`config.mk`:
```
export PLATFORM = ihp-sg13g2
export DESIGN_NAME = pipe_hazard_ctrl
export DESIGN_NICKNAME = d
export VERILOG_FILES = /design/src/rtl/pipe_hazard_ctrl.sv
export SDC_FILE = /design/constraint.sdc
export NUM_CORES = 1
export LEC_CHECK = 0
export BUFFER_PORTS_ARGS = -buffer_cell sg13g2_buf_2
export CAP_MARGIN = 20
export CORE_ASPECT_RATIO = 0.5
export CORE_UTILIZATION = 45
export DETAILED_ROUTE_END_ITERATION = 10
export PLACE_DENSITY = 0.72
export SETUP_SLACK_MARGIN = 0.2
export SLEW_MARGIN = 20
export SYNTH_ARGS = -nofsm -noshare
export SYNTH_HDL_FRONTEND = slang
export SYNTH_SLANG_ARGS = --single-unit
```
`constraint.sdc`:
```
create_clock -name clk_i -period 2.51 [get_ports clk_i]
set_input_delay 0.502 -clock clk_i [delete_from_list [all_inputs] [get_ports clk_i]]
set_output_delay 0.502 -clock clk_i [all_outputs]
set_load 0.005 [all_outputs]
```
`src/rtl/pipe_hazard_ctrl.sv`:
```
// Stall/flush sequencer for the 5-stage pipeline: post-reset drain, load-use stalls,
// ID-resolved branch flushes, data-memory waits with timeout, and saturating counters.
module pipe_hazard_ctrl #(
    parameter int INIT_CYCLES = 4,
    parameter int MEM_TIMEOUT = 64,
    parameter int CNT_W       = 16
) (
    input  logic             clk_i,
    input  logic             rst_i,
    input  logic [4:0]       id_rs1_i,
    input  logic [4:0]       id_rs2_i,
    input  logic             id_uses_rs1_i,
    input  logic             id_uses_rs2_i,
    input  logic [4:0]       ex_rsd_i,
    input  logic             ex_memread_i,
    input  logic             ex_valid_i,
    input  logic             branch_taken_i,
    input  logic             dmem_busy_i,
    output logic             pc_write_o,
    output logic             ifid_write_o,
    output logic             ifid_flush_o,
    output logic             idex_bubble_o,
    output logic             pipe_hold_o,
    output logic             err_o,
    output logic [CNT_W-1:0] stall_cnt_o,
    output logic [CNT_W-1:0] flush_cnt_o
);

    typedef enum logic [1:0] {
        ST_INIT     = 2'd0,
        ST_RUN      = 2'd1,
        ST_MEM_WAIT = 2'd2,
        ST_ERR      = 2'd3
    } state_t;

    state_t            state_q, state_d;
    logic [7:0]        init_cnt_q, init_cnt_d;
    logic [15:0]       wait_cnt_q, wait_cnt_d;
    logic [CNT_W-1:0]  stall_cnt_q, flush_cnt_q;
    logic              stall_inc, flush_inc;
    logic              lu;
    logic              wait_expired;

    assign lu = ex_valid_i & ex_memread_i & (ex_rsd_i != 5'd0) &
                ((id_uses_rs1_i & (id_rs1_i == ex_rsd_i)) |
                 (id_uses_rs2_i & (id_rs2_i == ex_rsd_i)));

    // Widened by one bit so wait_cnt+1 cannot wrap before the comparison.
    assign wait_expired = (MEM_TIMEOUT != 0) &&
                          (({1'b0, wait_cnt_q} + 17'd1) >= 17'(MEM_TIMEOUT));

    always_ff @(posedge clk_i or negedge rst_i) begin
        if (!rst_i) begin
            state_q     <= ST_INIT;
            init_cnt_q  <= 8'(INIT_CYCLES - 1);
            wait_cnt_q  <= '0;
            stall_cnt_q <= '0;
            flush_cnt_q <= '0;
        end else begin
            state_q    <= state_d;
            init_cnt_q <= init_cnt_d;
            wait_cnt_q <= wait_cnt_d;
            if (stall_inc && (stall_cnt_q != {CNT_W{1'b1}})) begin
                stall_cnt_q <= stall_cnt_q + 1'b1;
            end
            if (flush_inc && (flush_cnt_q != {CNT_W{1'b1}})) begin
                flush_cnt_q <= flush_cnt_q + 1'b1;
            end
        end
    end

    always_comb begin
        state_d       = state_q;
        init_cnt_d    = init_cnt_q;
        wait_cnt_d    = wait_cnt_q;
        pc_write_o    = 1'b0;
        ifid_write_o  = 1'b0;
        ifid_flush_o  = 1'b0;
        idex_bubble_o = 1'b0;
        pipe_hold_o   = 1'b0;
        err_o         = 1'b0;
        stall_inc     = 1'b0;
        flush_inc     = 1'b0;

        case (state_q)
            ST_INIT: begin
                ifid_write_o  = 1'b1;
                ifid_flush_o  = 1'b1;
                idex_bubble_o = 1'b1;
                if (init_cnt_q == 8'd0) begin
                    state_d = ST_RUN;
                end else begin
                    init_cnt_d = init_cnt_q - 8'd1;
                end
            end

            ST_RUN, ST_MEM_WAIT: begin
                if (dmem_busy_i) begin
                    pipe_hold_o = 1'b1;
                    if (state_q == ST_RUN) begin
                        wait_cnt_d = 16'd1;
                        state_d    = (MEM_TIMEOUT == 1) ? ST_ERR : ST_MEM_WAIT;
                    end else if (wait_expired) begin
                        state_d = ST_ERR;
                    end else begin
                        wait_cnt_d = wait_cnt_q + 16'd1;
                    end
                end else begin
                    // Memory ready: the normal hazard decision applies in this same cycle.
                    state_d    = ST_RUN;
                    wait_cnt_d = 16'd0;
                    if (lu) begin
                        idex_bubble_o = 1'b1;
                        stall_inc     = 1'b1;
                    end else if (branch_taken_i) begin
                        pc_write_o   = 1'b1;
                        ifid_write_o = 1'b1;
                        ifid_flush_o = 1'b1;
                        flush_inc    = 1'b1;
                    end else begin
                        pc_write_o   = 1'b1;
                        ifid_write_o = 1'b1;
                    end
                end
            end

            ST_ERR: begin
                pipe_hold_o = 1'b1;
                err_o       = 1'b1;
            end

            default: begin
                state_d = ST_ERR;
            end
        endcase
    end

    assign stall_cnt_o = stall_cnt_q;
    assign flush_cnt_o = flush_cnt_q;

endmodule
```
==> impl_results.md, run 1 <==
- Status: finished, violations left
- Post-Synthesis Cells: 280
- CP arrival: 1.50 ns
- Synth area leader: dfrbpq_1
- Final Hold Viols: 0
- Most frequent cell after synthesis: dfrbpq_1
- CTS tree: built
- CTS HTree Levels: 4
- RSZ-0062 raised after global routing: no
- CP Launch Type: input pin
- Final setup TNS: 0 ns
- Post-CTS setup buffer count: 0
- Seq/Total Area, Yosys: 0.551
- Largest net degree at the start of global routing: 17
- Area delta synth->final: 26.1%
- Via count: 2220
- Total CTS buffers: 17
- Clock Latency Late Sink: 0.29 ns
- Placer Congestion: 0.518
- Top cell type's share of synthesized area: 0.551
- Worst Setup End Kind: output pin
- Max-fanout violation count: 1
- Post-DP Area: 5720 sq um
- Clock root buffer: buf_8
- Pin slew with the least headroom to its limit: 0.360 ns
- CTS Hold Bufs: 0
- Max Transition Viols Final: 0
- Top Ports: 61
- Wire length on Metal3: 3550 um
- Setup violators final: 0
- Wire length per cell: 25.6 um
- Die Height: 111 um
- Pleak: 319 nW
- Total Wirelength: 9470 um
- Metal2 WL: 5790 um
- Period Utilization, post-route: 0.796
- WL Metal4: 128 um
- Synth cell types: 27
- Tapcells: 0
- Die ar.: 20600 sq um
- Most instantiated cells after synthesis: dfrbpq_1, xor2_1, and2_1, nor2_1, xnor2_1
- FF+latch count, synth: 58
- Critical path peak fanout: 5
- Setup crit start: ex_rsd_i[4]
- Total grt overflow: 0
- Post-Syn Area per Cell: 18.4 sq um
- Diode count: 0
- P per Cell Area: 490 nW/um^2
- Synth warn: 1
- Reg2Reg Depth: 5
- Ratio of cells with drive above 1 in the final layout: 0.214
- Fill cell count: 538
- Reg2reg start: flush_cnt_o[0]
- Netlist area before placement: 5160 sq um
- Maximum clock rate: 500 MHz
- Nets: 389
- Synth area leaders: dfrbpq_1, xor2_1, xnor2_1
- Hold Crit Class: flop to flop
- Drc violations: 0
- Row count: 19
- Vias per cell: 6.00
- Initial DRC count: 105
- Syn Nets: 303
- First-pass GRT wire length: 15300 um
- Setup Skew: 0.00275 ns
- Failing checks: max-fanout violations
- IO buf count: 60
- Pre-Repair DR Iteration Count: 4
- Vias in the first global route: 2308
- Core ar.: 10800 sq um
- Slew Limit Headroom: 0.856
- Fin crit period: 2.00 ns
- DP Wirelength: 7180 um
- Gr usage total: 0.0656
- Worst setup path class: input pin to output pin
- Die W: 186 um
- Routed Antenna Nets: 0
- Max clock buf depth: 2
- Crit path required time: 2.01 ns
- Clock sink count: 58
- Hold path depth: 1
- Starting Density: 0.477
- HP Start: wait_cnt_q[10]
- CTS clock-pin slew for the worst setup and hold paths: 0.03 ns
- Post-cts repair resize count: 0
- Synth Flop Type: dfrbpq_1
- Initial antenna violation count: 0
- VDD IR max: 4040 uV
- Max-cap violations: 0
- Final design area excluding fillers: 6510 sq um
final cells by class:
| cell class | instances | area [sq um] | share of cell area |
|---|---|---|---|
| Sequential cell | 58 | 2840 | 0.437 |
| Multi-Input combinational cell | 199 | 2150 | 0.330 |
| Clock buffer | 17 | 749 | 0.115 |
| Timing Repair Buffer | 74 | 648 | 0.0996 |
| Inverter | 16 | 87.1 | 0.0134 |
| Clock inverter | 6 | 32.7 | 0.00502 |
critical path, stage by stage:
cell and delay [ns]:
buf_2 0.08, xor2_1 0.11, nor4_1 0.16, a22oi_1 0.17, nor2_1 0.23, a21o_1 0.17, buf_2 0.08
path summary, 6_finish.rpt:
check	to	slack, ns
setup / recovery	idex_bubble_o	0.51
hold / removal	wait_cnt_q[10]	0.27
setup reg to reg	flush_cnt_o[11]	0.96
hold reg to reg	wait_cnt_q[10]	0.27
max in group asynchronous	wait_cnt_q[7]	1.40
min in group asynchronous	flush_cnt_o[2]	0.46
cells by family (layout without fill, tap and decap cells):
group,Yosys count,after routing,share of synthesized area
buffers and inverters,23,113,0.0327
AO/OA/AOI/OAI,28,28,0.0556
XOR/XNOR,46,46,0.129
flip-flops,58,58,0.551
multiplexers,2,2,0.00703
AND/OR/NAND/NOR,123,123,0.224
sequential cells by signal (all words and copies together) (netlist names):
| signal | flops |
|---|---|
| flush_cnt_o | 16 |
| stall_cnt_o | 16 |
| wait_cnt_q | 16 |
| init_cnt_q | 8 |
| state_q | 2 |
where the power goes:
| group | internal, mW | switching, mW | total [mW] |
|---|---|---|---|
| clock | 0.958 | 0.345 | 1.30 |
| combinational | 0.177 | 0.197 | 0.374 |
| sequential | 1.42 | 0.0922 | 1.51 |
| total | 2.55 | 0.635 | 3.19 |
cell usage in the layout, fill, tap and decap left out:
master and count:
buf_2 61, dfrbpq_1 58, xor2_1 29, inv_1 22, and2_1 19, nor2_1 19, xnor2_1 17, buf_16 16
nor4_1 15, nand3_1 13, nand2_1 13, buf_1 13, o21ai_1 12, nor3_1 11, nand2b_1 10, a21o_1 8
nand4_1 7, a21oi_1 6, or2_1 4, nand3b_1 4, and4_1 3, a22oi_1 2, or3_1 2, mux2_1 2
or4_1 1, and3_1 1, nor4_2 1, buf_8 1
through the flow:
step,power (mW),util,hold WS (ns),setup WS [ns],instances
after floorplan,1.72,-,0.254,0.775,280
after global placement,1.87,0.529,0.263,0.552,347
after detailed placement,1.89,0.529,0.267,0.518,347
after CTS,3.21,0.601,0.275,0.505,370
after global routing,3.31,0.601,0.277,0.387,370
final,3.19,0.601,0.271,0.511,370
layer usage:
metal   up-vias  track usage  share of wire
Metal1     1179            -              -
Metal2     1009        0.182           0.61
Metal3       30       0.0900           0.37
Metal4        2            0          0.014
Metal5        -            0        0.00032
(Power assumes the default switching activity.)
==> run 2, diff against run 1 <==
clock period = 2 ns   (was 2.51 ns; I/O delays follow)
==> impl_results.md, run 2 (synthesis gave the netlist of run 1 again) <==
- Status: finished, violations left
- Failing checks: max-fanout violations
- Worst Setup End Kind: output pin
- Gr usage total: 0.0656
- Commonest non-fill, non-tap cell in the layout: buf_2
- Setup violators final: 0
- Commonest cells after routing, fill and taps aside: buf_2, dfrbpq_1, xor2_1
- Metal4 usage: 0
- Reg2Reg Depth: 5
- Pleak: 317 nW
- Total Wirelength: 9600 um
- Critical path cell sequence: buf_2, xor2_1, nor4_1, a22oi_1, nor2_2, a21o_1, buf_2
- RR Endpoint: flush_cnt_o[12]
- Placed instance count: 346
- Crit path max-delay family: simple AND/OR/NAND/NOR gates
- CTS tree: built
- Placer Congestion: 0.523
- Max-fanout violation count: 1
- Clock root buffer: buf_8
- CP endpoint: idex_bubble_o
- Fin crit period: 1.69 ns
- Worst reg2reg setup slack: 0.33 ns
- Fill cell count: 552
- Die ar.: 20600 sq um
- Delay of the slowest critical-path stage: 0.17 ns
- GRT Metal3 Usage: 0.0910
- Period Utilization, post-route: 0.845
- Clock Latency Late Sink: 0.29 ns
- Diode count: 0
- CTS HTree Levels: 4
- Pin slew with the least headroom to its limit: 0.378 ns
- Nets: 390
- DP Wirelength: 7230 um
- Crit path max-delay cell type: nor4_1
- CP arrival: 1.29 ns
- Critical path peak fanout: 5
- Final design area excluding fillers: 6520 sq um
- Total CTS buffers: 17
- Max clock buf depth: 2
- Min Hold Slack: 0.272 ns
- Post-DP Area: 5720 sq um
- CP most frequent cell: buf_2
- Buf/Inv on CP: 2
- Area delta synth->final: 26.3%
- Row count: 19
- Final Hold Viols: 0
- Final setup TNS: 0 ns
- Total grt overflow: 0
- Slew Limit Headroom: 0.849
- P per Cell Area: 613 nW/um^2
- WP depth: 7
- Ratio of cells with drive above 1 in the final layout: 0.213
- Worst setup path class: input pin to output pin
- Final cell count without fillers: 371
- Reg2reg start: flush_cnt_o[2]
- CTS clock-pin slew for the worst setup and hold paths: 0.03 ns
- Max-cap violations: 0
- Pre-Repair DR Iteration Count: 4
- Clock sink count: 58
- Max Transition Viols Final: 0
- Crit path required time: 1.60 ns
- Setup Skew: 0.00457 ns
- IO buf count: 60
- Via count: 2244
- Vias in the first global route: 2264
- Top Ports: 61
- Maximum clock rate: 591 MHz
- CP Launch Type: input pin
- Die W: 186 um
- Routed Antenna Nets: 0
- Hold Crit Class: flop to flop
- GR Util Metal2: 0.181
- First-pass GRT wire length: 15200 um
- VDD IR max: 4720 uV
- Largest net degree at the start of global routing: 17
- Die Height: 111 um
- Starting Density: 0.477
- Initial DRC count: 81
- Most Used Layer, Global Route: Metal2
- Vias per cell: 6.05
- RSZ-0062 raised after global routing: no
- Core ar.: 10800 sq um
- Initial antenna violation count: 0
- Tapcells: 0
- Setup crit start: ex_rsd_i[3]
- Drc violations: 0
- Wire length per cell: 25.9 um
-- run 2: cell count changes in the layout (fill, tap and decap cells not counted), sizes merged --
cell  before  now
buf       91   92
-- run 2: how the worst min path moves through the flow --
stage	from	endpoint	depth (start not counted)
after floorplan	init_cnt_q[5]	init_cnt_q[5]	1
after CTS	init_cnt_q[5]	init_cnt_q[5]	1
final	wait_cnt_q[10]	wait_cnt_q[10]	1
after global routing	wait_cnt_q[13]	wait_cnt_q[13]	1
after detailed placement	init_cnt_q[5]	init_cnt_q[5]	1
after global placement	wait_cnt_q[10]	wait_cnt_q[10]	1
-- run 2: routing by layer --
metal | share of wire | wire length, um
Metal4 | 0.026 | 251
Metal3 | 0.38 | 3620
Metal5 | 0 | 0
Metal2 | 0.60 | 5730
-- run 2: final cells by class --
| cell class | instances | area (sq um) | area share |
|---|---|---|---|
| clock buffers | 17 | 749 | 0.115 |
| clock inverters | 6 | 32.7 | 0.00501 |
| inverters | 16 | 87.1 | 0.0134 |
| multi-input cells | 199 | 2150 | 0.330 |
| flip-flops and latches | 58 | 2840 | 0.436 |
| repair buffers | 75 | 653 | 0.100 |
-- run 2: metrics by stage --
stage / util / power (mW) / worst slack, ns
final: 0.602 / 4.00 / 0.309
after global routing: 0.602 / 4.14 / 0.187
after CTS: 0.600 / 4.02 / 0.216
after detailed placement: 0.528 / 2.37 / 0.201
after global placement: 0.528 / 2.35 / 0.253
after floorplan: - / 2.15 / 0.469
-- run 2: worst reg2reg max path: stages, from the launching register on --
cell,delay (ns)
dfrbpq_1,0.22
nand4_1,0.29
nor2_1,0.21
nand4_1,0.39
nor4_1,0.30
xor2_1,0.15
-- run 2: what timing repair did --
action                                 in CTS  in global routing
endpoints found under the hold margin       0                  0
setup buffers                               0                  2
setup endpoints to repair                   0                  4
resized for setup                           0                  1
hold buffers                                0                  0
-- run 2: report_power, final --
part	switching, mW	internal [mW]
combinational	0.245	0.222
sequential	0.117	1.78
clock	0.434	1.20
total	0.796	3.20
==> run 3, diff against run 2 <==
PLACE_DENSITY = 0.75   (was 0.72)
clock period = 1.5 ns   (was 2 ns; I/O delays follow)
==> impl_results.md, run 3 (synthesis gave the netlist of run 1 again) <==
- Drc violations: 0
- Row count: 19
- Initial DRC count: 217
- Sequential power share: 0.446
- Commonest non-fill, non-tap cell in the layout: buf_2
- Setup violators final: 0
- Maximum clock rate: 686 MHz
- Via count: 2578
- Pint: 4.47 mW
- Total Wirelength: 11000 um
- Setup Skew: 0.00707 ns
- Max clock buf depth: 2
- Critical path cell sequence: buf_2, xor2_1, nor4_2, a22oi_1, nor2_2, buf_2, nor2_2, buf_2
- Pin slew with the least headroom to its limit: 0.272 ns
- IO buf count: 60
- Commonest cells after routing, fill and taps aside: buf_2, dfrbpq_1, buf_1
- Worst setup path class: input pin to output pin
- Failing checks: max-fanout violations
- Vias per cell: 6.20
- Crit path max-delay cell type: nor2_2
- Diode count: 0
- CP Launch Type: input pin
- CTS Hold Bufs: 0
- Max-fanout violation count: 1
- Pleak: 290 nW
- Max-cap violations: 0
- CP most frequent cell: buf_2
- DP Wirelength: 7460 um
- Final setup TNS: 0 ns
- P_sw: 1.18 mW
- Ratio of cells with drive above 1 in the final layout: 0.337
- Worst reg2reg setup slack: 0.10 ns
- Comb pwr share: 0.168
- Pre-Repair DR Iteration Count: 4
- Area delta synth->final: 41.5%
- Status: finished, violations left
- CTS HTree Levels: 4
- Gr usage total: 0.0693
- Delay of the slowest critical-path stage: 0.16 ns
- Total power: 5.65 mW
- P per Cell Area: 773 nW/um^2
- Wire length per cell: 26.5 um
- Period Utilization, post-route: 0.972
- Die ar.: 20600 sq um
- CTS tree: built
- Worst Setup End Kind: output pin
- CTS clock-pin slew for the worst setup and hold paths: 0.03 ns
- First-pass GRT wire length: 16200 um
- Vias in the first global route: 2446
- Clock Latency Late Sink: 0.29 ns
- Clock root buffer: buf_8
- Crit path required time: 1.20 ns
- Fin crit period: 1.46 ns
- Die W: 186 um
- Largest net degree at the start of global routing: 17
- Top Ports: 61
- Initial antenna violation count: 0
- Die Height: 111 um
- Hold Crit Class: input pin to flop
- Starting Density: 0.477
- Total grt overflow: 0
- RSZ-0062 raised after global routing: yes
- CP arrival: 1.16 ns
- Final Hold Viols: 0
- Clk pwr share: 0.385
- Total CTS buffers: 17
- VDD IR max: 8050 uV
- Critical path peak fanout: 6
- Nets: 435
- Switching power share of the total: 0.208
- Core ar.: 10800 sq um
- Slew Limit Headroom: 0.892
- Max Transition Viols Final: 0
- Tapcells: 0
- Clock sink count: 58
- Placer Congestion: 0.590
- Routed Antenna Nets: 0
[run 3: cell types whose count changed in the layout (fill, tap and decap cells not counted), sizes merged]
| cell | previous run | this run |
|---|---|---|
| buf | 92 | 137 |
[run 3: worst max-delay path: cells and delay by family]
family | cells | cell delay [ns]
AOI/OAI and AO/OA | 1 | 0.15
xor gates and xnor gates | 1 | 0.11
buffers and inverters | 3 | 0.26
and+or+nand+nor | 3 | 0.34
[run 3: layout make-up]
class	count	area, sq um
Fill cell	449	3530
Timing Repair Buffer	120	1210
Clock buffer	17	749
Sequential cell	58	2850
Multi-Input combinational cell	199	2370
Inverter	16	87.1
Clock inverter	6	32.7
[run 3: repair_timing]
action / in CTS / in global routing
endpoints found under the setup margin: 20 / 49
resized for setup: 17 / 51
pin swaps: 12 / 25
setup buffers: 15 / 16
[run 3: layer usage]
metal,up-vias,wire length (um),track usage
Metal5,-,0,0
Metal4,0,570,0.00326
Metal3,110,4040,0.0966
Metal2,1197,6410,0.188
Metal1,1271,-,-
[run 3: stage by stage]
step,util,instance area [sq um],hold WS (ns),cells,setup slack [ns]
floorplan,-,5170,0.254,280,0.210
global placement,0.541,5860,0.264,362,-0.00353
global route,0.674,7300,0.253,416,-0.0291
finish,0.674,7300,0.254,416,0.0421
detailed placement,0.541,5860,0.266,362,-0.124
CTS,0.636,6890,0.243,400,0.0533
[run 3: power by group through the flow]
stage	logic [mW]	clock network [mW]	registers (mW)
4_1_cts	0.802	2.19	2.51
3_5_place_dp	0.649	0	2.54
6_report	0.950	2.17	2.52
2_1_floorplan	0.359	0	2.51
5_1_grt	1.04	2.27	2.54
3_3_place_gp	0.622	0	2.52
[run 3: path summary, 6_finish.rpt]
kind                                        end  depth (start not counted)      startpoint
worst min register to register    init_cnt_q[5]                          1   init_cnt_q[5]
worst min-delay path            flush_cnt_o[11]                          4  branch_taken_i
min in group asynchronous        flush_cnt_o[7]                          1           rst_i
worst max-delay path                 pc_write_o                          8     ex_rsd_i[2]
worst max register to register    wait_cnt_q[3]                         13      state_q[0]
max in group asynchronous         wait_cnt_q[2]                          3           rst_i
